$ cat config.mk
export PLATFORM = ihp-sg13g2
export DESIGN_NAME = spi_flash_emu
export DESIGN_NICKNAME = d
export VERILOG_FILES = /design/src/rtl/spi_flash_emu_pkg.sv /design/src/rtl/spi_flash_emu_sync.sv /design/src/rtl/spi_flash_emu.sv
export SDC_FILE = /design/constraint.sdc
export NUM_CORES = 1
export LEC_CHECK = 0
export ABC_CLOCK_PERIOD_IN_PS = 1400
export BUFFER_PORTS_ARGS = -buffer_cell sg13g2_buf_2
export CAP_MARGIN = 20
export CORE_UTILIZATION = 32
export CTS_CLUSTER_SIZE = 7
export DETAILED_ROUTE_END_ITERATION = 7
export PLACE_DENSITY = 0.53
export SYNTH_ARGS = -nofsm -noshare
export SYNTH_HDL_FRONTEND = slang
export SYNTH_SLANG_ARGS = --single-unit
$ cat constraint.sdc
create_clock -name clk_i -period 1.4 [get_ports clk_i]
set_input_delay 0.14 -clock clk_i [delete_from_list [all_inputs] [get_ports clk_i]]
set_output_delay 0.14 -clock clk_i [all_outputs]
set_load 0.005 [all_outputs]
$ cat src/rtl/spi_flash_emu_pkg.sv
// Shared opcodes, FSM states and default identity for the SPI flash
// emulator.
package spi_flash_emu_pkg;

    localparam logic [7:0]  OpRead     = 8'h03;
    localparam logic [7:0]  OpRdid     = 8'h9F;
    localparam logic [7:0]  OpRdsr     = 8'h05;
    localparam logic [23:0] DefJedecId = 24'hEF4018;

    typedef enum logic [2:0] {
        IDLE,
        CMD,
        ADDR,
        DATA,
        ID,
        STATUS,
        IGNORE
    } state_e;

endpackage

$ cat src/rtl/spi_flash_emu_sync.sv
// Brings SCK/CSB/MOSI into clk_i and turns SCK into rise/fall pulses.
// CSB resets high so the target comes out of reset deselected.
module spi_flash_emu_sync #(
    parameter int unsigned SyncStages = 2
) (
    input  logic clk_i,
    input  logic rst_ni,
    input  logic sck_i,
    input  logic csb_i,
    input  logic sd_i,
    output logic sck_rise_o,
    output logic sck_fall_o,
    output logic csb_o,
    output logic sd_o
);

    logic [SyncStages-1:0] sck_q;
    logic [SyncStages-1:0] csb_q;
    logic [SyncStages-1:0] sd_q;
    logic                  sck_prev_q;
    logic                  sck_s;

    always_ff @(posedge clk_i) begin
        if (!rst_ni) begin
            sck_q      <= '0;
            csb_q      <= '1;
            sd_q       <= '0;
            sck_prev_q <= 1'b0;
        end else begin
            sck_q      <= {sck_q[SyncStages-2:0], sck_i};
            csb_q      <= {csb_q[SyncStages-2:0], csb_i};
            sd_q       <= {sd_q[SyncStages-2:0], sd_i};
            sck_prev_q <= sck_s;
        end
    end

    assign sck_s      = sck_q[SyncStages-1];
    assign sck_rise_o = sck_s & ~sck_prev_q;
    assign sck_fall_o = ~sck_s & sck_prev_q;
    assign csb_o      = csb_q[SyncStages-1];
    assign sd_o       = sd_q[SyncStages-1];

endmodule

$ cat src/rtl/spi_flash_emu.sv
// SPI mode-0 NOR flash target: decodes READ/RDID/RDSR and streams READ
// bytes from a req/gnt/rvalid byte memory through a one-byte prefetch.
module spi_flash_emu
    import spi_flash_emu_pkg::*;
#(
    parameter int unsigned AddrWidth  = 24,
    parameter int unsigned SyncStages = 2,
    parameter logic [23:0] JedecId    = DefJedecId
) (
    input  logic                 clk_i,
    input  logic                 rst_ni,
    input  logic                 spi_sck_i,
    input  logic                 spi_csb_i,
    input  logic                 spi_sd_i,
    output logic                 spi_sd_o,
    output logic                 spi_sd_en_o,
    output logic                 mem_req_o,
    output logic [AddrWidth-1:0] mem_addr_o,
    input  logic                 mem_gnt_i,
    input  logic                 mem_rvalid_i,
    input  logic [7:0]           mem_rdata_i,
    output logic                 busy_o,
    output logic                 underrun_o
);

    localparam int unsigned CntW = $clog2(AddrWidth > 8 ? AddrWidth : 8);

    logic sck_rise, sck_fall, csb_s, sd_s;

    spi_flash_emu_sync #(
        .SyncStages(SyncStages)
    ) u_sync (
        .clk_i     (clk_i),
        .rst_ni    (rst_ni),
        .sck_i     (spi_sck_i),
        .csb_i     (spi_csb_i),
        .sd_i      (spi_sd_i),
        .sck_rise_o(sck_rise),
        .sck_fall_o(sck_fall),
        .csb_o     (csb_s),
        .sd_o      (sd_s)
    );

    state_e               state_q, state_d;
    logic [CntW-1:0]      bit_cnt_q, bit_cnt_d;
    logic [2:0]           out_cnt_q, out_cnt_d;
    logic [1:0]           id_idx_q, id_idx_d;
    logic [AddrWidth-1:0] sh_in_q, sh_in_d, sh_in_next;
    logic [AddrWidth-1:0] fetch_q, fetch_d;
    logic [AddrWidth-1:0] req_addr_q, req_addr_d;
    logic [7:0]           sh_out_q, sh_out_d;
    logic [7:0]           buf_q, buf_d;
    logic [7:0]           load_byte, id_byte;
    logic                 en_q, en_d;
    logic                 req_q, req_d;
    logic                 wait_q, wait_d;
    logic                 disc_q, disc_d;
    logic                 want_q, want_d;
    logic                 buf_vld_q, buf_vld_d;
    logic                 underrun_q, underrun_d;
    logic                 shifting, load, rv_take;

    always_ff @(posedge clk_i) begin
        if (!rst_ni) begin
            state_q <= IDLE;
        end else begin
            state_q <= state_d;
        end
    end

    always_ff @(posedge clk_i) begin
        if (!rst_ni) begin
            bit_cnt_q  <= '0;
            out_cnt_q  <= '0;
            id_idx_q   <= '0;
            sh_in_q    <= '0;
            fetch_q    <= '0;
            req_addr_q <= '0;
            sh_out_q   <= '0;
            buf_q      <= '0;
            en_q       <= 1'b0;
            req_q      <= 1'b0;
            wait_q     <= 1'b0;
            disc_q     <= 1'b0;
            want_q     <= 1'b0;
            buf_vld_q  <= 1'b0;
            underrun_q <= 1'b0;
        end else begin
            bit_cnt_q  <= bit_cnt_d;
            out_cnt_q  <= out_cnt_d;
            id_idx_q   <= id_idx_d;
            sh_in_q    <= sh_in_d;
            fetch_q    <= fetch_d;
            req_addr_q <= req_addr_d;
            sh_out_q   <= sh_out_d;
            buf_q      <= buf_d;
            en_q       <= en_d;
            req_q      <= req_d;
            wait_q     <= wait_d;
            disc_q     <= disc_d;
            want_q     <= want_d;
            buf_vld_q  <= buf_vld_d;
            underrun_q <= underrun_d;
        end
    end

    always_comb begin
        unique case (id_idx_q)
            2'd0:    id_byte = JedecId[23:16];
            2'd1:    id_byte = JedecId[15:8];
            2'd2:    id_byte = JedecId[7:0];
            default: id_byte = 8'h00;
        endcase
    end

    always_comb begin
        state_d    = state_q;
        bit_cnt_d  = bit_cnt_q;
        out_cnt_d  = out_cnt_q;
        id_idx_d   = id_idx_q;
        sh_in_d    = sh_in_q;
        fetch_d    = fetch_q;
        req_addr_d = req_addr_q;
        sh_out_d   = sh_out_q;
        buf_d      = buf_q;
        en_d       = en_q;
        req_d      = req_q;
        wait_d     = wait_q;
        disc_d     = disc_q;
        want_d     = want_q;
        buf_vld_d  = buf_vld_q;
        underrun_d = underrun_q;
        load_byte  = 8'h00;
        sh_in_next = {sh_in_q[AddrWidth-2:0], sd_s};
        shifting   = state_q inside {DATA, ID, STATUS};
        load       = shifting && sck_fall && (out_cnt_q == 3'd0);
        rv_take    = mem_rvalid_i && wait_q && !disc_q
                     && (state_q == DATA) && !csb_s;

        if (req_q && mem_gnt_i) begin
            req_d  = 1'b0;
            wait_d = 1'b1;
        end
        if (wait_q && mem_rvalid_i) begin
            wait_d = 1'b0;
            disc_d = 1'b0;
        end
        if (want_q && !req_q && !wait_q && !csb_s) begin
            req_d      = 1'b1;
            req_addr_d = fetch_q;
            fetch_d    = fetch_q + AddrWidth'(1);
            want_d     = 1'b0;
        end

        unique case (state_q)
            IDLE: begin
                if (!csb_s) state_d = CMD;
            end
            CMD: begin
                if (sck_rise) begin
                    sh_in_d   = sh_in_next;
                    bit_cnt_d = bit_cnt_q + CntW'(1);
                    if (bit_cnt_q == CntW'(7)) begin
                        bit_cnt_d = '0;
                        unique case (sh_in_next[7:0])
                            OpRead:  state_d = ADDR;
                            OpRdid:  state_d = ID;
                            OpRdsr:  state_d = STATUS;
                            default: state_d = IGNORE;
                        endcase
                    end
                end
            end
            ADDR: begin
                if (sck_rise) begin
                    sh_in_d   = sh_in_next;
                    bit_cnt_d = bit_cnt_q + CntW'(1);
                    if (bit_cnt_q == CntW'(AddrWidth - 1)) begin
                        bit_cnt_d = '0;
                        fetch_d   = sh_in_next;
                        want_d    = 1'b1;
                        state_d   = DATA;
                    end
                end
            end
            default: ;
        endcase

        if (shifting && sck_fall) begin
            out_cnt_d = out_cnt_q + 3'd1;
            sh_out_d  = {sh_out_q[6:0], 1'b0};
            if (load) begin
                en_d = 1'b1;
                if (state_q == ID) begin
                    load_byte = id_byte;
                    if (id_idx_q != 2'd3) id_idx_d = id_idx_q + 2'd1;
                end else if (state_q == DATA) begin
                    if (buf_vld_q) begin
                        load_byte = buf_q;
                        buf_vld_d = 1'b0;
                        want_d    = 1'b1;
                    end else if (rv_take) begin
                        load_byte = mem_rdata_i;
                        want_d    = 1'b1;
                    end else begin
                        load_byte  = 8'hFF;
                        underrun_d = 1'b1;
                    end
                end
                sh_out_d = load_byte;
            end
        end

        // Data arriving on the load cycle with an empty buffer went straight out.
        if (rv_take && !(load && !buf_vld_q)) begin
            buf_d     = mem_rdata_i;
            buf_vld_d = 1'b1;
        end

        if (csb_s) begin
            state_d   = IDLE;
            bit_cnt_d = '0;
            out_cnt_d = '0;
            id_idx_d  = '0;
            en_d      = 1'b0;
            want_d    = 1'b0;
            buf_vld_d = 1'b0;
            if (req_q || (wait_q && !mem_rvalid_i)) disc_d = 1'b1;
        end
    end

    assign spi_sd_o    = sh_out_q[7];
    assign spi_sd_en_o = en_q;
    assign mem_req_o   = req_q;
    assign mem_addr_o  = req_addr_q;
    assign busy_o      = ~csb_s;
    assign underrun_o  = underrun_q;

endmodule

==> metrics.md, run 1 <==
| Metric | Value |
|---|---|
| Outcome | `finished with violations` |
| Violated checks | `max-fanout violations` |
| Placement Setup Slack | `0.0781 ns` |
| Remaining DRCs | `0` |
| HPWL after detailed placement | `13.0 mm` |
| Metal2 layer wirelength in the final routing | `9.43 mm` |
| Clock transition at the registers of the reported paths | `0.02 ns` |
| Register-to-register setup slack | `approximately 0.12 ns` |
| Number of cells traversed by the worst hold path | `3` |
| Number of global-route vias before repair | `4,698` |
| Antenna-violating nets left | `0` |
| Critical R2R Capture | `fetch_q[15]$_SDFF_PN0_` |
| Maximum ir drop on the vdd rail | `16.4 mV` |
| Initial antenna violation count | `0` |
| Arrival time reported for the critical path endpoint | `1.52 ns` |
| Reported max-cap violation count | `0` |
| Rel. slew slack | `0.882` |
| Post-synthesis sequential area ratio | `0.548` |
| Maximum clock rate | `782 MHz` |
| Worst hold path startpoint | `mem_rdata_i[2]` |
| Final antenna diode count | `0` |
| CTS tree | `done` |
| IO Port Bufs | `43` |
| Distinct cells, synth | `35` |
| Worst Hold Path EP | `buf_q[2]$_SDFFE_PN0P_` |
| Syn Area/Cell | `16.9 um^2` |
| Total die area | `45,600 um^2` |
| RePlAce Congestion | `0.444` |
| Type of element capturing the critical path | `flop` |
| Number of instances in the synthesized netlist | `approximately 600` |
| Via-to-Cell Ratio | `5.30` |
| Slew at the pin closest to its max-slew limit | `0.296 ns` |
| Core outline area | `31,000 um^2` |
| Number of ports placed on the die boundary | `44` |
| Layout Skew | `roughly 0.006 ns` |
| Cell Area, Synth | `10,200 um^2` |
| Placement-stage cell area | `~11,000 um^2` |
| Total length of routed Metal4 wires | `about 140 um` |
| Cell type contributing the most total cell area after synthesis | `dfrbpq_1` |
| Std-Cell Rows | `46` |
| Kind of start point of the critical path | `flop` |
| Post-route design area | `13,100 um^2` |
| Wire length reported by the detailed router | `between 15 and 20 mm` |
| Maximum number of pins on one net before global-route repair | `17` |
| Well tap count | `0` |
| Sink count of the clock tree | `around 110` |
| Fraction of post-synthesis cell area in the top cell type by area | `0.548` |
| Number of flip-flops and latches in the synthesized netlist | `114` |
| Leak Pwr | `1.18 uW` |
| DR WL Metal3 | `7.52 mm` |
| Setup repair after global routing missed its margin | `no` |
| Final Setup Violations | `0` |
| First-iteration detailed-routing DRC count | `173` |
| Pins over their fanout limit | `1` |
| Total power | `9240 uW` |
| Worst Hold Class | `in -> reg` |
| Die H | `213 um` |
| Global route total overflow | `0` |
| First-pass GRT wire length | `28.1 mm` |
| Peak fanout along the critical path | `8` |
| Maximum buffer depth of the clock tree | `3` |
| Smallest setup slack after layout | `0.122 ns` |
| All-Layer GR Usage | `0.0525` |
| Power Dens Cells | `705 nW/um^2` |
| Cell types with the largest area share after synthesis | `dfrbpq_1 (55%), a21oi_1 (7.5%), nand2_1 (6.1%), nand2b_1 (2.8%), o21ai_1 (2.8%)` |
| Crit share post-route | `0.913` |
| Depth of the most critical reg-to-reg path | `6` |
| Floorplan die width | `213 um` |
| Depth of the CTS H-tree | `5` |
| Post-detailed-route wirelength per cell | `20.3 um` |
| Clock insertion delay at the later pin of the skew report | `0.37 ns` |
| Sum Neg Setup Slack | `0 ns` |
| Required time of the critical path | `approximately 1.6 ns` |
| Utilization of the core after routing | `0.423` |
| Worst flop-to-flop path startpoint | `want_q$_SDFF_PP0_` |
| Number of hold violations in the final report | `0` |
| Fin. max-slew vios | `0` |
| Yosys warnings | `1` |
| Number of buffers inserted during clock tree synthesis | `roughly 50` |
| Final net count | `847` |
| Share of final-layout standard cells stronger than drive strength 1 | `0.129` |
| Time the worst path needs with I/O delays and setup | `1.28 ns` |
| Clock root buffer master | `buf_8` |
| Initial core utilization | `0.329` |
| Via total after detailed routing | `approximately 4,500` |
| Critical Setup Path Class | `reg -> reg` |
| Drt pass-1 iters | `4` |
| Synth-to-Final Area Change | `28.6%` |
metrics by stage:
step           instances  hold slack (ns)
6_report             844           0.0508
3_5_place_dp         774            0.253
5_1_grt              844           0.0280
2_1_floorplan        716            0.231
4_1_cts              842           0.0335
3_3_place_gp         774            0.250
area by class of cell:
| cell class | count | area, um^2 |
|---|---|---|
| clock buffer | 49 | 1500 |
| clock inverter | 14 | 76.2 |
| fill | 1921 | 17900 |
| inverter | 19 | 103 |
| multi-input combinational | 424 | 4070 |
| sequential | 114 | 5580 |
| tie | 114 | 827 |
| timing repair buffer | 110 | 936 |
kinds of logic (layout without fill, tap and decap cells):
group,count (synthesis),count (layout),share of synthesized area
buf+inv,64,192,0.0515
compound gates,135,135,0.125
mux,10,10,0.0178
simple gates,249,249,0.214
flops,114,114,0.548
other cells,1,114,0.000712
xor+xnor,30,30,0.0427
cell usage in the layout, fill, tap and decap left out, drive strengths merged:
cell         Yosys  final
inv             19     33
nand4           18     18
xor2            18     18
and2            22     22
a21oi           85     85
a22oi           14     14
nand3           12     12
nor4             2      2
o21ai           32     32
dlygate4sd3      0      5
nor3            13     13
tiehi            1    114
nor2b            7      7
or3              3      3
nand2b          33     33
nand3b           6      6
and3             7      7
buf             45    154
and4             2      2
dfrbpq         114    114
nor2            37     37
nand2           85     85
xnor2           12     12
or2              2      2
mux2            10     10
a221oi           4      4
state kept, by name, indices dropped and copies added (netlist names), 2 cells and up:
signal and cells:
u_sync.sck_q 2, u_sync.csb_q 2, fetch_q 24, buf_q 8, out_cnt_q 3, u_sync.sd_q 2
mem_addr_o 24, state_q 3, sh_in_q 23, id_idx_q 2, sh_out_q 8, bit_cnt_q 5
where the power goes:
group / switching (uW) / internal (uW)
Combinational: 83.7 / 37.9
Sequential: 3.83 / 4420
Clock: 1290 / 3410
cells in the mapped netlist (all sizes together):
library cell,count
a21oi,85
a221oi,4
a22oi,14
and2,22
and3,7
and4,2
buf,45
dfrbpq,114
inv,19
mux2,10
nand2,85
nand2b,33
nand3,12
nand3b,6
nand4,18
nor2,37
nor2b,7
nor3,13
nor4,2
o21ai,32
or2,2
or3,3
tiehi,1
xnor2,12
xor2,18
how the worst max path moves through the flow:
stage | start | slack, ns | depth (start not counted) | endpoint
2_1_floorplan | bit_cnt_q[0]$_SDFFE_PP0P_ | 0.29 | 7 | fetch_q[2]$_SDFF_PN0_
3_3_place_gp | fetch_q[1]$_SDFF_PN0_ | 0.16 | 6 | fetch_q[17]$_SDFF_PN0_
3_5_place_dp | fetch_q[1]$_SDFF_PN0_ | 0.08 | 6 | fetch_q[20]$_SDFF_PN0_
4_1_cts | fetch_q[1]$_SDFF_PN0_ | 0.07 | 6 | fetch_q[20]$_SDFF_PN0_
5_1_grt | want_q$_SDFF_PP0_ | 0.02 | 6 | fetch_q[20]$_SDFF_PN0_
6_report | want_q$_SDFF_PP0_ | 0.12 | 6 | fetch_q[15]$_SDFF_PN0_
metal layers:
| layer | vias to the layer above | track usage | share of wire |
|---|---|---|---|
| Metal2 | 1944 | 0.128 | 0.55 |
| Metal1 | 2496 | - | - |
| Metal5 | - | 0 | 0 |
| Metal3 | 31 | 0.0856 | 0.44 |
| Metal4 | 0 | 0 | 0.0083 |
worst max-delay path, stage by stage, from the launching register on:
cell      delay (ns)
dfrbpq_1        0.18
nor2b_2         0.20
and3_1          0.25
buf_2           0.16
nand4_1         0.14
xor2_1          0.14
a21oi_1         0.09
timing repair:
item	CTS	global route
hold buffers	5	0
hold endpoints to repair	5	0
setup buffers	0	2
gates resized for setup	0	1
endpoints found under the setup margin	0	3
Power figures use the tool's default switching activity.
==> inputs of run 2 (changes only) <==
- RECOVER_POWER: default -> 50
==> run 2 against run 1 <==
- the run still ends with max-fanout violations unresolved
- sequential power barely moved
- count of clock-buffer cells in the layout unchanged
- clock skew about the same
- critical path depth stayed put
- sequential share of layout area up 0.18 points
- critical path type unchanged
- critical endpoint unchanged
- largest cell class unchanged
==> metrics.md, run 2 (synthesis results as in run 1) <==
| Metric | Value |
|---|---|
| Outcome | `finished with violations` |
| Violated checks | `max-fanout violations` |
| Worst hold path startpoint | `mem_rdata_i[2]` |
| Remaining DRCs | `0 (unchanged)` |
| Register-to-register setup slack | `0.12 ns (about the same)` |
| Synth-to-Final Area Change | `28.1%` |
| Net switching fraction of the power | `0.149 (-0.000369)` |
| First-pass GRT wire length | `28.1 mm (unchanged)` |
| Die H | `213 um (unchanged)` |
| Floorplan die width | `213 um (unchanged)` |
| Clock root buffer master | `buf_8` |
| Maximum number of pins on one net before global-route repair | `17 (unchanged)` |
| Post-detailed-route wirelength per cell | `20.2 um (-0.40%)` |
| Depth of the most critical reg-to-reg path | `6 (unchanged)` |
| Multi-input combinational cell area | `4070 um^2 (unchanged)` |
| Maximum ir drop on the vdd rail | `16.4 mV (-0.13%)` |
| Drt pass-1 iters | `4 (unchanged)` |
| Sequential cell fraction of total power | `0.479 (about the same)` |
| Global route total overflow | `0 (unchanged)` |
| RePlAce Congestion | `0.444 (unchanged)` |
| Leading cell types in the layout, fill and taps excluded | `dfrbpq_1 (114), tiehi (114), nand2_1 (85)` |
| Type of element capturing the critical path | `flop` |
| Critical Setup Path Class | `reg -> reg` |
| Slew at the pin closest to its max-slew limit | `0.296 ns (unchanged)` |
| Share of final-layout standard cells stronger than drive strength 1 | `0.0936 (-0.0355)` |
| Share of power burned in combinational logic | `0.013 (about the same)` |
| Sum Neg Setup Slack | `0 ns (unchanged)` |
| Arrival time reported for the critical path endpoint | `1.52 ns (about the same)` |
| Layout Skew | `0.00640 ns (+0.000257 ns)` |
| Pins over their fanout limit | `1 (unchanged)` |
| Maximum clock rate | `782 MHz (about the same)` |
| All-Layer GR Usage | `0.0525 (unchanged)` |
| Number of global-route vias before repair | `4,698 (unchanged)` |
| Clock transition at the registers of the reported paths | `0.02 ns (about the same)` |
| Rel. slew slack | `0.882 (unchanged)` |
| Setup repair after global routing missed its margin | `no` |
| Peak fanout along the critical path | `8 (unchanged)` |
| Sink count of the clock tree | `114 (unchanged)` |
| Required time of the critical path | `1.64 ns (about the same)` |
| Worst Hold Path EP | `buf_q[2]$_SDFFE_PN0P_` |
| Antenna-violating nets left | `0 (unchanged)` |
| Final Setup Violations | `0 (unchanged)` |
| Fin. max-slew vios | `0 (unchanged)` |
| Reported max-cap violation count | `0 (unchanged)` |
| Depth of the CTS H-tree | `5 (unchanged)` |
| Worst Hold Class | `in -> reg` |
| Time the worst path needs with I/O delays and setup | `1.28 ns (+0.000158 ns)` |
| Number of ports placed on the die boundary | `44 (unchanged)` |
| Worst flop-to-flop path startpoint | `want_q$_SDFF_PP0_` |
| Std-Cell Rows | `46 (unchanged)` |
| Clock insertion delay at the later pin of the skew report | `0.37 ns (about the same)` |
| Fraction of power consumed by the clock network | `0.508 (about the same)` |
| Kind of start point of the critical path | `flop` |
| Power Dens Cells | `708 nW/um^2 (+0.36%)` |
| Final net count | `847 (unchanged)` |
| Internal power | `7870 uW (about the same)` |
| First-iteration detailed-routing DRC count | `166 (-4.0%)` |
| Total die area | `45,600 um^2 (unchanged)` |
| Critical R2R Capture | `fetch_q[15]$_SDFF_PN0_` |
| Wire length reported by the detailed router | `17.0 mm (-0.40%)` |
| Initial core utilization | `0.329 (unchanged)` |
| DR WL Metal3 | `7.51 mm (-0.13%)` |
| Initial antenna violation count | `0 (unchanged)` |
| Number of buffers inserted during clock tree synthesis | `49 (unchanged)` |
| Crit share post-route | `0.913 (about the same)` |
| Well tap count | `0 (unchanged)` |
| Instance count after placement with tap cells included | `774 (unchanged)` |
| IO Port Bufs | `43 (unchanged)` |
| Combined flip-flop and latch cell area | `5580 um^2 (unchanged)` |
| Metal2 layer wirelength in the final routing | `9.34 mm (-0.95%)` |
| Via total after detailed routing | `4,476 (+0.11%)` |
| Number of fillers in the final layout | `1,926 (+0.26%)` |
| Via-to-Cell Ratio | `5.30 (+0.11%)` |
| Number of cells traversed by the worst hold path | `3 (unchanged)` |
| Leak Pwr | `1.18 uW (about the same)` |
| Maximum buffer depth of the clock tree | `3 (unchanged)` |
| Final antenna diode count | `0 (unchanged)` |
| CTS tree | `done` |
| Number of hold violations in the final report | `0 (unchanged)` |
| Total length of routed Metal4 wires | `174 um (+23%)` |
| Switching power total | `1370 uW (-0.30%)` |
| Final Non-Filler Cells | `844 (unchanged)` |
| Core outline area | `31,000 um^2 (unchanged)` |
| HPWL after detailed placement | `13.0 mm (unchanged)` |
-- run 2: cell types whose count changed in the layout (fill, tap and decap cells not counted) --
cell,before,now
buf_1,54,84
buf_2,51,21
-- run 2: per-layer routing --
layer | share of wire | vias to the layer above | track usage
Metal2 | 0.55 | 1945 | 0.128
Metal5 | 0 | - | 0
Metal4 | 0.010 | 0 | 0
Metal3 | 0.44 | 35 | 0.0856
Metal1 | - | 2496 | -
-- run 2: cell type report --
cell class                 count  area share
tie                          114      0.0634
clock inverter                14     0.00584
inverter                      19     0.00792
timing repair buffer         110      0.0676
clock buffer                  49       0.115
multi-input combinational    424       0.312
sequential                   114       0.428
-- run 2: power groups by stage --
| stage | Combinational [uW] | Clock, uW | Sequential, uW |
|---|---|---|---|
| floorplan | 75.6 | 0 | 4460 |
| global placement | 112 | 0 | 4460 |
| detailed placement | 112 | 0 | 4460 |
| CTS | 120 | 4770 | 4420 |
| global route | 140 | 4950 | 4420 |
| finish | 121 | 4700 | 4420 |
-- run 2: timing repair --
| action | CTS | global route |
|---|---|---|
| setup endpoints to repair | 0 | 3 |
| setup buffers | 0 | 2 |
| hold endpoints to repair | 5 | 0 |
| hold buffers | 5 | 0 |
| resized for setup | 0 | 1 |
-- run 2: how the worst max path moves through the flow --
| stage | slack, ns | start | cells past startpoint | endpoint |
|---|---|---|---|---|
| 3_3_place_gp | 0.16 | fetch_q[1]$_SDFF_PN0_ | 6 | fetch_q[17]$_SDFF_PN0_ |
| 2_1_floorplan | 0.29 | bit_cnt_q[0]$_SDFFE_PP0P_ | 7 | fetch_q[2]$_SDFF_PN0_ |
| 3_5_place_dp | 0.08 | fetch_q[1]$_SDFF_PN0_ | 6 | fetch_q[20]$_SDFF_PN0_ |
| 6_report | 0.12 | want_q$_SDFF_PP0_ | 6 | fetch_q[15]$_SDFF_PN0_ |
| 4_1_cts | 0.07 | fetch_q[1]$_SDFF_PN0_ | 6 | fetch_q[20]$_SDFF_PN0_ |
| 5_1_grt | 0.02 | want_q$_SDFF_PP0_ | 6 | fetch_q[20]$_SDFF_PN0_ |
-- run 2: metrics by stage --
step           total power, uW  setup slack [ns]  hold WS (ns)   util  area, um^2
2_1_floorplan             4530             0.290         0.231      -       11000
3_3_place_gp              4570             0.160         0.250  0.369       11400
3_5_place_dp              4570            0.0781         0.253  0.369       11400
4_1_cts                   9310            0.0726        0.0335  0.423       13100
5_1_grt                   9510            0.0193        0.0280  0.421       13100
6_report                  9240             0.122        0.0509  0.421       13100
-- run 2: worst max-delay path, stage by stage (launching register included) --
cell	delay [ns]
dfrbpq_1	0.18
nor2b_2	0.20
and3_1	0.25
buf_2	0.16
nand4_1	0.14
xor2_1	0.14
a21oi_1	0.09
